**config.mk**
```make
export PLATFORM = ihp-sg13g2
export DESIGN_NAME = key_encoder8to3
export DESIGN_NICKNAME = d
export VERILOG_FILES = /design/src/rtl/key_encoder8to3.sv
export SDC_FILE = /design/constraint.sdc
export NUM_CORES = 1
export LEC_CHECK = 0
export ABC_CLOCK_PERIOD_IN_PS = 2000
export BUFFER_PORTS_ARGS = -buffer_cell sg13g2_buf_4
export CAP_MARGIN = 20
export CORE_MARGIN = 20
export CORE_UTILIZATION = 45
export DETAILED_ROUTE_END_ITERATION = 10
export GPL_ROUTABILITY_DRIVEN = 0
export SYNTH_ARGS = -nofsm -noshare
export SYNTH_HDL_FRONTEND = slang
export SYNTH_SLANG_ARGS = --single-unit
```
**constraint.sdc**
```tcl
create_clock -name clk -period 2 [get_ports clk]
set_clock_uncertainty 0.2 [all_clocks]
set_input_delay 0.2 -clock clk [delete_from_list [all_inputs] [get_ports clk]]
set_output_delay 0.2 -clock clk [all_outputs]
set_load 0.005 [all_outputs]
```
**src/rtl/key_encoder8to3.sv**
```systemverilog
// key_encoder8to3: synchronises and debounces eight active-low key lines,
// encodes a single held key to a 3-bit index and emits press/release pulses.
module key_encoder8to3 #(
    parameter int DEBOUNCE_CYCLES = 1000000,
    parameter int CNT_W           = 20
) (
    input  logic       clk,
    input  logic       rst_n,
    input  logic [7:0] key_n,
    output logic [2:0] num,
    output logic       valid,
    output logic       press,
    output logic       release_o,
    output logic       invalid
);
    typedef enum logic [1:0] {IDLE, PRESSED, INVALID} state_t;

    localparam logic [CNT_W-1:0] CNT_MAX = CNT_W'(DEBOUNCE_CYCLES - 1);

    logic [7:0]       s1_q, s2_q, cand_q, cand_d, stable_q, stable_d;
    logic [CNT_W-1:0] cnt_q, cnt_d;
    state_t           state_q, state_d;
    logic [2:0]       num_q, num_d, idx;
    logic             press_q, press_d, release_q, release_d;
    logic [3:0]       zeros;
    logic             is_none, is_single;

    always_comb begin
        zeros = 4'd0;
        idx   = 3'd0;
        for (int i = 0; i < 8; i++) begin
            if (!stable_q[i]) begin
                zeros = zeros + 4'd1;
                idx   = i[2:0];
            end
        end
        is_none   = stable_q == 8'hFF;
        is_single = zeros == 4'd1;
    end

    // The counter saturates at CNT_MAX; acceptance happens once the candidate
    // has been seen unchanged for DEBOUNCE_CYCLES consecutive edges.
    always_comb begin
        cand_d   = cand_q;
        cnt_d    = cnt_q;
        stable_d = stable_q;
        if (s2_q != cand_q) begin
            cand_d = s2_q;
            cnt_d  = '0;
        end else if (cnt_q < CNT_MAX) begin
            cnt_d = cnt_q + 1'b1;
        end else begin
            stable_d = cand_q;
        end
    end

    always_comb begin
        state_d   = state_q;
        num_d     = num_q;
        press_d   = 1'b0;
        release_d = 1'b0;
        case (state_q)
            IDLE: begin
                if (is_single) begin
                    state_d = PRESSED;
                    num_d   = idx;
                    press_d = 1'b1;
                end else if (!is_none) begin
                    state_d = INVALID;
                end
            end
            PRESSED: begin
                if (is_none) begin
                    state_d   = IDLE;
                    release_d = 1'b1;
                end else if (!is_single || idx != num_q) begin
                    state_d   = INVALID;
                    release_d = 1'b1;
                end
            end
            default: state_d = is_none ? IDLE : INVALID;
        endcase
    end

    always_ff @(posedge clk or negedge rst_n) begin
        if (!rst_n) begin
            s1_q      <= 8'hFF;
            s2_q      <= 8'hFF;
            cand_q    <= 8'hFF;
            stable_q  <= 8'hFF;
            cnt_q     <= '0;
            state_q   <= IDLE;
            num_q     <= 3'd0;
            press_q   <= 1'b0;
            release_q <= 1'b0;
        end else begin
            s1_q      <= key_n;
            s2_q      <= s1_q;
            cand_q    <= cand_d;
            stable_q  <= stable_d;
            cnt_q     <= cnt_d;
            state_q   <= state_d;
            num_q     <= num_d;
            press_q   <= press_d;
            release_q <= release_d;
        end
    end

    assign num       = num_q;
    assign valid     = state_q == PRESSED;
    assign invalid   = state_q == INVALID;
    assign press     = press_q;
    assign release_o = release_q;
endmodule

```
==> metrics.log, run 1 <==
[metrics] run status: finished with violations
[metrics] violations in the final reports: max-fanout violations
[metrics] buffering stage count on the worst path with inverters included: 0
[metrics] maximum clock path buffer count: 2
[metrics] All-Layer GR Usage: roughly 4.5%
[metrics] Yosys warnings: 1
[metrics] count of buffers from port buffering: 16
[metrics] floorplan die height: 143 um
[metrics] setup repair after global routing missed its margin: no
[metrics] core box area: just over 10000 um^2
[metrics] post-route cell area: 5700 um^2
[metrics] total number of cells along the worst setup path: 6
[metrics] final core utilization: a little under three fifths
[metrics] stage delay of the slowest cell on the critical path: between 0.2 and 0.25 ns
[metrics] post-route DRC violation count: 0
[metrics] flip-flop and latch count after synthesis: approximately 60
[metrics] area grow syn2layout: 19.0%
[metrics] CP Data Required Time: around 2.0 ns
[metrics] DRT Pass-1 Iters: 4
[metrics] number of sinks on the clock net: between 50 and 60
[metrics] number of setup buffers added after CTS: 0
[metrics] vias in the first global route: approximately 1.8k
[metrics] total negative slack: 0 ns
[metrics] H-Tree Depth: 4
[metrics] cell at the root of the clock tree: buf_4
[metrics] capturing point of the worst reg2reg path: num[2]
[metrics] slack of the worst reg-to-reg path: between 0.4 and 0.5 ns
[metrics] maximum number of pins on one net before global-route repair: 17
[metrics] Die Area: 20500 um^2
[metrics] Critical Path Start: stable_q[2]
[metrics] Max Transition Viols Final: 0
[metrics] maximum vdd ir drop: between 4 and 5 mV
[metrics] Worst Max-Slew Pin Slew: about 0.28 ns
[metrics] Initial Utilization: between 40 and 50%
[metrics] count of max-cap constraint violations: 0
[metrics] worst r2r src: stable_q[2]
[metrics] Total Wirelength: around 5900 um
[metrics] area post-placement: ~5000 um^2
[metrics] crit path time final: approximately 1.6 ns
[metrics] critical-path maximum fanout: 7
[metrics] TritonCTS buffer count: 17
[metrics] kind of path behind the tightest hold check: flop to flop
[metrics] pins over their fanout limit: 1
[metrics] Worst Path Arrival: 1.59 ns
[metrics] Worst path most repeated cell: mux2_1
[metrics] HPWL Detailed: 4170 um
[metrics] clk slew on worst S/H paths: approximately 0.030 ns
[metrics] count of boundary I/O pins: 17
[metrics] number of distinct library cells after synthesis: 33
[metrics] clock tree from TritonCTS: done
[metrics] # Taps: 0
[metrics] main flop type after synthesis: dfrbpq_1
[metrics] wire length of the first global-routing pass: between 10000 and 15000 um
[metrics] Highest Clock Rate: between 600 and 700 MHz
[metrics] row count: 26
[metrics] fillers: slightly above 500
[metrics] Horiz. Die Dim: around 140 um
[metrics] post-layout worst setup margin: between 0.4 and 0.5 ns
[metrics] endpoints failing hold: 0
[metrics] worst path cell trace: xor2_1, xnor2_1, mux2_1, a221oi_1, nand2b_2, mux2_1
[metrics] Relative slew margins: roughly nine tenths
[metrics] Net count, final: between 300 and 400
[metrics] DP Worst Slack: 0.415 ns
[metrics] proportion of layout cells with a drive suffix above 1: between 10% and 20%
[metrics] Final setup viols: 0
[metrics] number of cells on the worst reg-to-reg path: 6
[metrics] Setup CP Type: flop to flop
[metrics] CP startpoint kind: flop
[metrics] cell class contributing the biggest share of worst-path delay: multiplexers
[metrics] power density normalized to cell area: 454 nW/um^2
[metrics] category of the worst setup path capture point: flop
[metrics] post-detailed-route count of antenna-violating nets: 0
[metrics] source of the worst hold timing path: s2_q[2]
[metrics] insertion delay to the later sink of the worst-skew pair: about 0.32 ns
[metrics] period utilization: between 70% and 80%
[metrics] standby leakage power: approximately 310 nW
[metrics] diodes inserted: 0
[metrics] via density per instance: ~5.8
[metrics] CP max stage cell: dfrbpq_1
[metrics] Overflow after GRT: 0
[metrics] DR iter-0 viols: 76
[metrics] vias: between 1.5k and 2k
[metrics] initial antenna violation count: 0
[metrics] detail-routed net length per standard cell: a little under 20 um
[metrics] Gate Count Post-Synth: 241
[metrics] capturing element of the worst setup path: num[2]
[metrics] sequential area share after synthesis: 60.3%
[metrics] Syn Std Cell Area: ~4800 um^2
[metrics] number of nets in the synthesized netlist: 251
[metrics] syn_area_per_cell: between 15 and 20 um^2
==> cells in the mapped netlist, types with 2 or more instances <==
cell type / count / area share (%)
dfrbpq_1: 59 / 60
nor2_1: 20 / 3.0
xor2_1: 19 / 5.8
inv_1: 17 / 1.9
a21oi_1: 13 / 2.5
o21ai_1: 12 / 2.3
mux2_1: 11 / 4.2
buf_1: 10 / 1.5
nand3_1: 8 / 1.5
and2_1: 7 / 1.3
nand4_1: 7 / 1.6
nand2_1: 6 / 0.91
nor2b_1: 6 / 1.1
a21o_1: 5 / 1.3
nor4_1: 4 / 0.91
xnor2_1: 4 / 1.2
a22oi_1: 3 / 0.68
and4_1: 3 / 0.91
nand2b_1: 3 / 0.57
nand3b_1: 3 / 0.80
nor3_1: 3 / 0.57
or3_1: 3 / 0.80
or4_1: 3 / 0.91
buf_2: 2 / 0.38
or2_2: 2 / 0.45
==> layout make-up <==
class,count,area [um^2],share of cell area (%)
sequential,59,2890,50.7
multi-input combinational,152,1690,29.7
timing repair buffer,46,604,10.6
clock buffer,17,392,6.88
inverter,17,92.5,1.62
clock inverter,5,27.2,0.478
==> through the flow <==
step	power [mW]	std cells	hold slack, ns
finish	2.59	296	0.0108
floorplan	1.64	241	-0.0164
global placement	1.66	257	-0.0161
CTS	2.61	296	0.0103
global route	2.67	296	0.0190
detailed placement	1.66	257	-0.0158
==> power by group <==
part           switching (mW)  internal, mW
clock                   0.314         0.608
combinational          0.0229        0.0350
sequential            0.00666          1.60
==> layout by cell type (no fill, tap or decap), types with 2 or more instances in the layout <==
cell            n
nand3_1         8
nor3_1          3
xnor2_1         4
nand3b_1        3
nand2b_1        3
nand4_1         7
nand2_1         6
a21o_1          5
and2_1          7
xor2_1         19
buf_1          13
buf_8          16
nor2_1         20
a22oi_1         3
dlygate4sd3_1  17
o21ai_1        12
a21oi_1        13
or2_2           2
or4_1           3
nor2b_1         6
dfrbpq_1       59
and4_1          3
or3_1           3
nor4_1          4
buf_4          17
inv_1          22
mux2_1         11
==> metal layers <==
metal	part of all wire (%)	vias up	track usage, %	wire length (um)
Metal3	45	12	7.22	2630
Metal5	0	-	0	0
Metal2	55	749	11.3	3240
Metal4	0.29	0	0	17
Metal1	-	968	-	-
==> cells by family (layout without fill, tap and decap cells) <==
kind of cell	after synthesis	count (layout)	synth area share, %
mux	12	12	4.58
compound gates	34	34	7.04
buf+inv	30	85	4.32
xor+xnor	23	23	6.97
simple gates	83	83	16.7
flops	59	59	60.3
==> repair_timing <==
action / in CTS / in global routing
endpoints found under the hold margin: 20 / 0
resized for setup: 0 / 0
hold buffers: 17 / 0
==> worst min-delay path by stage <==
stage | endpoint | slack [ns] | depth (start not counted)
6_report | cand_q[2] | 0.01 | 0
3_5_place_dp | s2_q[2] | -0.02 | 0
4_1_cts | cand_q[2] | 0.01 | 0
5_1_grt | cand_q[2] | 0.02 | 0
2_1_floorplan | s2_q[0] | -0.02 | 0
3_3_place_gp | s2_q[2] | -0.02 | 0
==> flip-flops by register name (all words and copies together) (netlist names) <==
register and count:
cand_q 8, cnt_q 20, num 3, press 1
release_o 1, s1_q 8, s2_q 8, stable_q 8
state_q 2
Power figures use the tool's default switching activity.
==> run 2: changes to the inputs <==
--- a/config.mk
+++ b/config.mk
@@ -5,13 +5,14 @@
 export SDC_FILE = /design/constraint.sdc
 export NUM_CORES = 1
 export LEC_CHECK = 0
-export ABC_CLOCK_PERIOD_IN_PS = 2000
+export ABC_CLOCK_PERIOD_IN_PS = 1400
 export BUFFER_PORTS_ARGS = -buffer_cell sg13g2_buf_4
 export CAP_MARGIN = 20
 export CORE_MARGIN = 20
 export CORE_UTILIZATION = 45
 export DETAILED_ROUTE_END_ITERATION = 10
 export GPL_ROUTABILITY_DRIVEN = 0
+export PLACE_DENSITY = 0.67
 export SYNTH_ARGS = -nofsm -noshare
 export SYNTH_HDL_FRONTEND = slang
 export SYNTH_SLANG_ARGS = --single-unit
==> constraint.sdc (replaced) <==
create_clock -name clk -period 1.4 [get_ports clk]
set_clock_uncertainty 0.2 [all_clocks]
set_input_delay 0.14 -clock clk [delete_from_list [all_inputs] [get_ports clk]]
set_output_delay 0.14 -clock clk [all_outputs]
set_load 0.005 [all_outputs]
==> run 2 against run 1 <==
Compared with the run above: the run ends with max-fanout violations, negative setup slack unresolved; power increased by 48%; utilization increased by 5.3 points; cell area increased by 9.3%; largest cell class unchanged; largest power group unchanged.
==> metrics.log, run 2 (same netlist as run 1, synthesis figures left out) <==
[metrics] run status: finished with violations (unchanged)
[metrics] violations in the final reports: max-fanout violations, negative setup slack (was max-fanout violations)
[metrics] setup repair after global routing missed its margin: yes (was no)
[metrics] area post-placement: 5350 um^2 (was 5000 um^2)
[metrics] P_sw: 543 uW (was 343 uW)
[metrics] share of power burned in the clock network: 37.7% (was 35.6%)
[metrics] vias in the first global route: 1924 (was 1767)
[metrics] register with the most flip-flops: cnt_q (unchanged)
[metrics] cell class contributing the biggest share of worst-path delay: simple AND/OR/NAND/NOR gates (was multiplexers)
[metrics] post-route cell area: 6230 um^2 (was 5700 um^2)
[metrics] Overflow after GRT: 0 (unchanged)
[metrics] part of the total power dissipated in combinational logic: 2.3% (was 2.2%)
[metrics] buffering stage count on the worst path with inverters included: 1 (was 0)
[metrics] power density normalized to cell area: 615 nW/um^2 (was 454 nW/um^2)
[metrics] standby leakage power: 283 nW (was 315 nW)
[metrics] clk slew on worst S/H paths: 0.03 ns (about the same)
[metrics] Relative slew margins: 90.9% (was 88.9%)
[metrics] CP startpoint kind: flop (unchanged)
[metrics] floorplan die height: 143 um (unchanged)
[metrics] cell at the root of the clock tree: buf_4 (unchanged)
[metrics] Total Wirelength: 7070 um (was 5890 um)
[metrics] diodes inserted: 0 (unchanged)
[metrics] category of the worst setup path capture point: flop (unchanged)
[metrics] DP Worst Slack: -0.0578 ns (was 0.415 ns)
[metrics] final core utilization: 61.7% (was 56.5%)
[metrics] Final setup viols: 17 (was 0)
[metrics] count of boundary I/O pins: 17 (unchanged)
[metrics] post-layout worst setup margin: -0.0412 ns (was 0.417 ns)
[metrics] clock tree from TritonCTS: done (unchanged)
[metrics] flip-flop count of the largest register, all copies and words added: 20 (unchanged)
[metrics] detail-routed net length per standard cell: 19.8 um (was 19.9 um)
[metrics] TritonCTS buffer count: 17 (unchanged)
[metrics] wire length of the first global-routing pass: 11400 um (was 10100 um)
[metrics] maximum number of pins on one net before global-route repair: 17 (unchanged)
[metrics] commonest non-fill, non-tap cells in the layout: 62 x buf_1, 49 x dfrbpq_1, 22 x inv_1 (was 59 x dfrbpq_1, 22 x inv_1, 20 x nor2_1)
[metrics] core box area: 10100 um^2 (unchanged)
[metrics] Final Total Pwr: 3.83 mW (was 2.59 mW)
[metrics] cell internal power dissipation: 3.29 mW (was 2.25 mW)
[metrics] count of max-cap constraint violations: 0 (unchanged)
[metrics] DR iter-0 viols: 53 (was 76)
[metrics] critical-path maximum fanout: 3 (was 7)
[metrics] endpoints failing hold: 0 (unchanged)
[metrics] CP Data Required Time: 1.40 ns (was 2.01 ns)
[metrics] most common library cell in the layout ignoring fill and taps: buf_1 (was dfrbpq_1)
[metrics] maximum vdd ir drop: 7.74 mV (was 4.39 mV)
[metrics] initial antenna violation count: 0 (unchanged)
[metrics] HPWL Detailed: 4690 um (was 4170 um)
[metrics] pins over their fanout limit: 1 (unchanged)
[metrics] Net count, final: 355 (was 303)
[metrics] Max Transition Viols Final: 0 (unchanged)
[metrics] Die Area: 20500 um^2 (unchanged)
[metrics] DRT Pass-1 Iters: 4 (unchanged)
[metrics] area grow syn2layout: 30.1% (was 19.0%)
[metrics] CP max stage cell: or4_1 (was dfrbpq_1)
[metrics] Horiz. Die Dim: 143 um (unchanged)
[metrics] vias: 1931 (was 1729)
[metrics] post-detailed-route count of antenna-violating nets: 0 (unchanged)
[metrics] total negative slack: -0.451 ns (was 0 ns)
[metrics] stage delay of the slowest cell on the critical path: 0.22 ns (was 0.24 ns)
[metrics] number of sinks on the clock net: 59 (unchanged)
[metrics] Reg power frac: 60.0% (was 62.2%)
[metrics] period utilization: 103% (was 79.1%)
[metrics] count of buffers from port buffering: 16 (unchanged)
[metrics] Worst path most repeated cell: a21o_1 (was mux2_1)
[metrics] switching share of power: 14.2% (was 13.3%)
[metrics] kind of path behind the tightest hold check: flop to flop (unchanged)
[metrics] row count: 26 (unchanged)
[metrics] maximum clock path buffer count: 2 (unchanged)
[metrics] via density per instance: 5.39 (was 5.84)
[metrics] Initial Utilization: 47.4% (unchanged)
[metrics] worst path cell trace: or4_1, nor4_1, a21o_1, a21o_1, buf_1, nand3b_1, a21oi_1 (was xor2_1, xnor2_1, mux2_1, a221oi_1, nand2b_2, mux2_1)
[metrics] Highest Clock Rate: 694 MHz (was 632 MHz)
[metrics] Worst Max-Slew Pin Slew: 0.228 ns (was 0.279 ns)
[metrics] All-Layer GR Usage: 5.08% (was 4.50%)
[metrics] proportion of layout cells with a drive suffix above 1: 18.2% (was 13.2%)
[metrics] Worst Path Arrival: 1.44 ns (was 1.59 ns)
[metrics] insertion delay to the later sink of the worst-skew pair: 0.32 ns (about the same)
[metrics] crit path time final: 1.44 ns (was 1.58 ns)
[metrics] # Taps: 0 (unchanged)
[metrics] post-route DRC violation count: 0 (unchanged)
[metrics] H-Tree Depth: 4 (unchanged)
[metrics] Setup CP Type: flop to flop (unchanged)
==> run 2: path summary, 6_finish.rpt <==
kind	from	end	slack (ns)	depth (start not counted)
hold / removal	s2_q[3]	cand_q[3]	0.01	0
min in group asynchronous	rst_n	s1_q[1]	0.19	2
setup reg to reg	cnt_q[13]	cnt_q[4]	-0.04	7
setup / recovery	cnt_q[13]	cnt_q[4]	-0.04	7
hold reg to reg	s2_q[3]	cand_q[3]	0.01	0
max in group asynchronous	rst_n	cnt_q[18]	0.44	4
==> run 2: stage by stage <==
stage                     hold WS (ns)  instances
after floorplan                -0.0164        241
after global placement         -0.0159        298
after detailed placement       -0.0158        298
after global routing            0.0191        358
final                           0.0117        358
after CTS                       0.0134        349
==> run 2: area by class of cell <==
type                    count  area, um^2
repair buffers             98        1030
flip-flops and latches     59        2910
fillers                   514        3860
clock inverters             5        27.2
clock buffers              27         464
inverters                  17        92.5
multi-input cells         152        1700
==> run 2: timing repair <==
| item | in CTS | in global routing |
|---|---|---|
| hold buffers | 17 | 0 |
| endpoints found under the hold margin | 29 | 0 |
| cloned | 0 | 0 |
| setup buffers | 2 | 11 |
| pin swaps | 16 | 19 |
| gates resized for setup | 5 | 8 |
| setup endpoints to repair | 24 | 33 |
==> run 2: power groups by stage <==
stage | registers (mW) | clock network (mW) | logic, mW
after global placement | 2.32 | 0 | 0.0556
after detailed placement | 2.32 | 0 | 0.0573
after floorplan | 2.32 | 0 | 0.0174
after CTS | 2.30 | 1.49 | 0.0866
final | 2.30 | 1.45 | 0.0869
after global routing | 2.30 | 1.55 | 0.0940
==> run 2: layer usage <==
layer	vias to the layer above	wire [um]	global-route usage, %
Metal1	1084	-	-
Metal5	-	0	0
Metal4	0	78	0
Metal3	18	2870	7.66
Metal2	829	4130	13.4
==> run 3: changes to the inputs <==
--- a/config.mk
+++ b/config.mk
@@ -13,6 +13,7 @@
 export DETAILED_ROUTE_END_ITERATION = 10
 export GPL_ROUTABILITY_DRIVEN = 0
 export PLACE_DENSITY = 0.67
+export SETUP_SLACK_MARGIN = 0.2
 export SYNTH_ARGS = -nofsm -noshare
 export SYNTH_HDL_FRONTEND = slang
 export SYNTH_SLANG_ARGS = --single-unit
==> run 3 against run 2 <==
Compared with the run above: the flow finishes with violations (negative hold slack, max-fanout violations, negative setup slack); combinational power is 2% lower; power barely moved; critical path depth fell by 1; fmax decreased by 2.1%; global-route usage barely moved; flip-flop and latch count did not move; count of clock-buffer cells in the layout is the same; utilization rose by 0.20 points; largest power group unchanged; highest routed layer unchanged.
==> metrics.log, run 3 (same netlist as run 1, synthesis figures left out) <==
[metrics] vias: 1874 (was 1931)
[metrics] total negative slack: -0.512 ns (was -0.451 ns)
[metrics] H-Tree Depth: 4 (unchanged)
[metrics] run status: finished with violations (unchanged)
[metrics] critical-path maximum fanout: 4 (was 3)
[metrics] Overflow after GRT: 0 (unchanged)
[metrics] worst path cell trace: xor2_1, xnor2_1, mux2_1, a221oi_1, nand2b_2, mux2_1 (was or4_1, nor4_1, a21o_1, a21o_1, buf_1, nand3b_1, a21oi_1)
[metrics] kind of path behind the tightest hold check: flop to flop (unchanged)
[metrics] fillers: 483 (was 514)
[metrics] row count: 26 (unchanged)
[metrics] Metal4 layer usage reported by global route: 0% (unchanged)
[metrics] core box area: 10100 um^2 (unchanged)
[metrics] via density per instance: 5.34 (was 5.39)
[metrics] number of cells on the worst reg-to-reg path: 6 (was 7)
[metrics] period utilization: 105% (was 103%)
[metrics] slack of the worst reg-to-reg path: -0.07 ns (was -0.04 ns)
[metrics] hold path depth: 0 (unchanged)
[metrics] cell class contributing the biggest share of worst-path delay: multiplexers (was simple AND/OR/NAND/NOR gates)
[metrics] area post-placement: 5350 um^2 (about the same)
[metrics] DP Worst Slack: -0.0824 ns (was -0.0578 ns)
[metrics] Worst Path Arrival: 1.48 ns (was 1.44 ns)
[metrics] cell at the root of the clock tree: buf_4 (unchanged)
[metrics] maximum clock path buffer count: 2 (unchanged)
[metrics] maximum vdd ir drop: 5.50 mV (was 7.74 mV)
[metrics] endpoints failing hold: 1 (was 0)
[metrics] proportion of layout cells with a drive suffix above 1: 20.5% (was 18.2%)
[metrics] CP startpoint kind: flop (unchanged)
[metrics] number of cells in the finished layout apart from fillers: 351 (was 358)
[metrics] vias in the first global route: 1905 (was 1924)
[metrics] layer carrying the most global-route usage: Metal2 (unchanged)
[metrics] Total Wirelength: 6890 um (was 7070 um)
[metrics] post-route DRC violation count: 0 (unchanged)
[metrics] Initial Utilization: 47.4% (unchanged)
[metrics] Max Transition Viols Final: 0 (unchanged)
[metrics] category of the worst setup path capture point: flop (unchanged)
[metrics] area grow syn2layout: 30.5% (was 30.1%)
[metrics] most common library cell in the layout ignoring fill and taps: buf_1 (unchanged)
[metrics] # Taps: 0 (unchanged)
[metrics] post-route cell area: 6250 um^2 (was 6230 um^2)
[metrics] HPWL Detailed: 4710 um (was 4690 um)
[metrics] diodes inserted: 0 (unchanged)
[metrics] capturing point of the worst reg2reg path: num[1] (was cnt_q[4])
[metrics] Final setup viols: 25 (was 17)
[metrics] Net count, final: 348 (was 355)
[metrics] DP Cell Count: 295 (was 298)
[metrics] maximum number of pins on one net before global-route repair: 17 (unchanged)
[metrics] end point of the worst hold path: s2_q[2] (was cand_q[3])
[metrics] buffering stage count on the worst path with inverters included: 0 (was 1)
[metrics] count of boundary I/O pins: 17 (unchanged)
[metrics] Highest Clock Rate: 679 MHz (was 694 MHz)
[metrics] CP max stage cell: dfrbpq_2 (was or4_1)
[metrics] All-Layer GR Usage: 5.05% (was 5.08%)
[metrics] power density normalized to cell area: 614 nW/um^2 (was 615 nW/um^2)
[metrics] Final Total Pwr: 3.84 mW (was 3.83 mW)
[metrics] TritonCTS buffer count: 17 (unchanged)
[metrics] stage delay of the slowest cell on the critical path: 0.20 ns (was 0.22 ns)
[metrics] Die Area: 20500 um^2 (unchanged)
[metrics] flip-flop count of the largest register, all copies and words added: 20 (unchanged)
[metrics] floorplan die height: 143 um (unchanged)
[metrics] number of sinks on the clock net: 59 (unchanged)
[metrics] worst r2r src: stable_q[2] (was cnt_q[13])
[metrics] global-route Metal2 utilization: 13.6% (was 13.4%)
[metrics] clk slew on worst S/H paths: 0.03 ns (about the same)
[metrics] DR iter-0 viols: 61 (was 53)
[metrics] post-layout worst setup margin: -0.0726 ns (was -0.0412 ns)
[metrics] setup repair after global routing missed its margin: yes (unchanged)
[metrics] Post-Route Hold Slack: -0.00296 ns (was 0.0117 ns)
[metrics] initial antenna violation count: 0 (unchanged)
[metrics] source of the worst hold timing path: s1_q[2] (was s2_q[3])
[metrics] Relative slew margins: 90.7% (was 90.9%)
[metrics] standby leakage power: 288 nW (was 283 nW)
[metrics] wire length of the first global-routing pass: 11300 um (was 11400 um)
[metrics] post-detailed-route count of antenna-violating nets: 0 (unchanged)
[metrics] clock tree from TritonCTS: done (unchanged)
[metrics] register with the most flip-flops: cnt_q (unchanged)
[metrics] Setup CP Type: flop to flop (unchanged)
[metrics] Horiz. Die Dim: 143 um (unchanged)
[metrics] commonest non-fill, non-tap cells in the layout: 56 x buf_1, 51 x dfrbpq_1, 21 x inv_1 (was 62 x buf_1, 49 x dfrbpq_1, 22 x inv_1)
[metrics] crit path time final: 1.47 ns (was 1.44 ns)
[metrics] DRT Pass-1 Iters: 4 (unchanged)
[metrics] violations in the final reports: negative hold slack, max-fanout violations, negative setup slack (was max-fanout violations, negative setup slack)
[metrics] Worst path most repeated cell: mux2_1 (was a21o_1)
[metrics] detail-routed net length per standard cell: 19.6 um (was 19.8 um)
[metrics] insertion delay to the later sink of the worst-skew pair: 0.33 ns (was 0.32 ns)
[metrics] grt Metal3 use: 7.38% (was 7.66%)
[metrics] CP Data Required Time: 1.41 ns (was 1.40 ns)
[metrics] pins over their fanout limit: 1 (unchanged)
[metrics] Worst Max-Slew Pin Slew: 0.234 ns (was 0.228 ns)
[metrics] count of max-cap constraint violations: 0 (unchanged)
[metrics] count of buffers from port buffering: 16 (unchanged)
==> run 3: cell count changes in the layout (fill, tap and decap cells not counted), sizes merged <==
cell,previous run,this run
buf,108,102
dlygate4sd3,17,16
==> run 3: worst max path at each step <==
stage | slack, ns | from | cells after the start | endpoint
after global routing | -0.16 | stable_q[2] | 7 | num[2]
after detailed placement | -0.08 | stable_q[2] | 6 | num[1]
after floorplan | -0.06 | stable_q[3] | 7 | num[2]
after global placement | -0.06 | stable_q[2] | 6 | num[2]
final | -0.07 | stable_q[2] | 6 | num[1]
after CTS | -0.07 | stable_q[2] | 6 | num[1]
==> run 3: repair_timing <==
action,CTS,global route
pin swaps,18,10
endpoints found under the setup margin,35,35
hold buffers,16,0
setup buffers,7,1
gates resized for setup,12,8
hold endpoints to repair,25,0
gates cloned,0,0
==> run 3: power breakdown <==
group	internal, mW	switching (mW)
clock network	0.949	0.501
logic	0.0515	0.0338
registers	2.29	0.0102
total	3.29	0.545
==> run 3: layout make-up <==
class | instances | area (um^2) | share of cell area, %
timing repair buffer | 91 | 1000 | 16.1
clock buffer | 27 | 464 | 7.43
clock inverter | 5 | 27.2 | 0.435
sequential | 59 | 2900 | 46.5
multi-input combinational | 152 | 1760 | 28.1
inverter | 17 | 94.3 | 1.51
==> run 3: worst register-to-register path, delay by kind of cell (launching register included) <==
family	cells	stage delay [ns]
simple gates	1	0.13
mux	2	0.35
compound gates	1	0.20
xor+xnor	2	0.28
flops	1	0.20
==> run 3: routing by layer <==
metal,share of wire [%],routed length (um),up-vias
Metal2,59,4090,784
Metal1,-,-,1076
Metal3,40,2750,14
Metal4,0.83,57,0
Metal5,0,0,-
==> run 3: per-stage QoR <==
step / hold slack [ns] / utilization [%]
after global placement: -0.0161 / 53.0
after detailed placement: -0.0158 / 53.0
after global routing: 0.00423 / 61.9
final: -0.00296 / 61.9
after CTS: 0.000980 / 61.6
after floorplan: -0.0164 / -
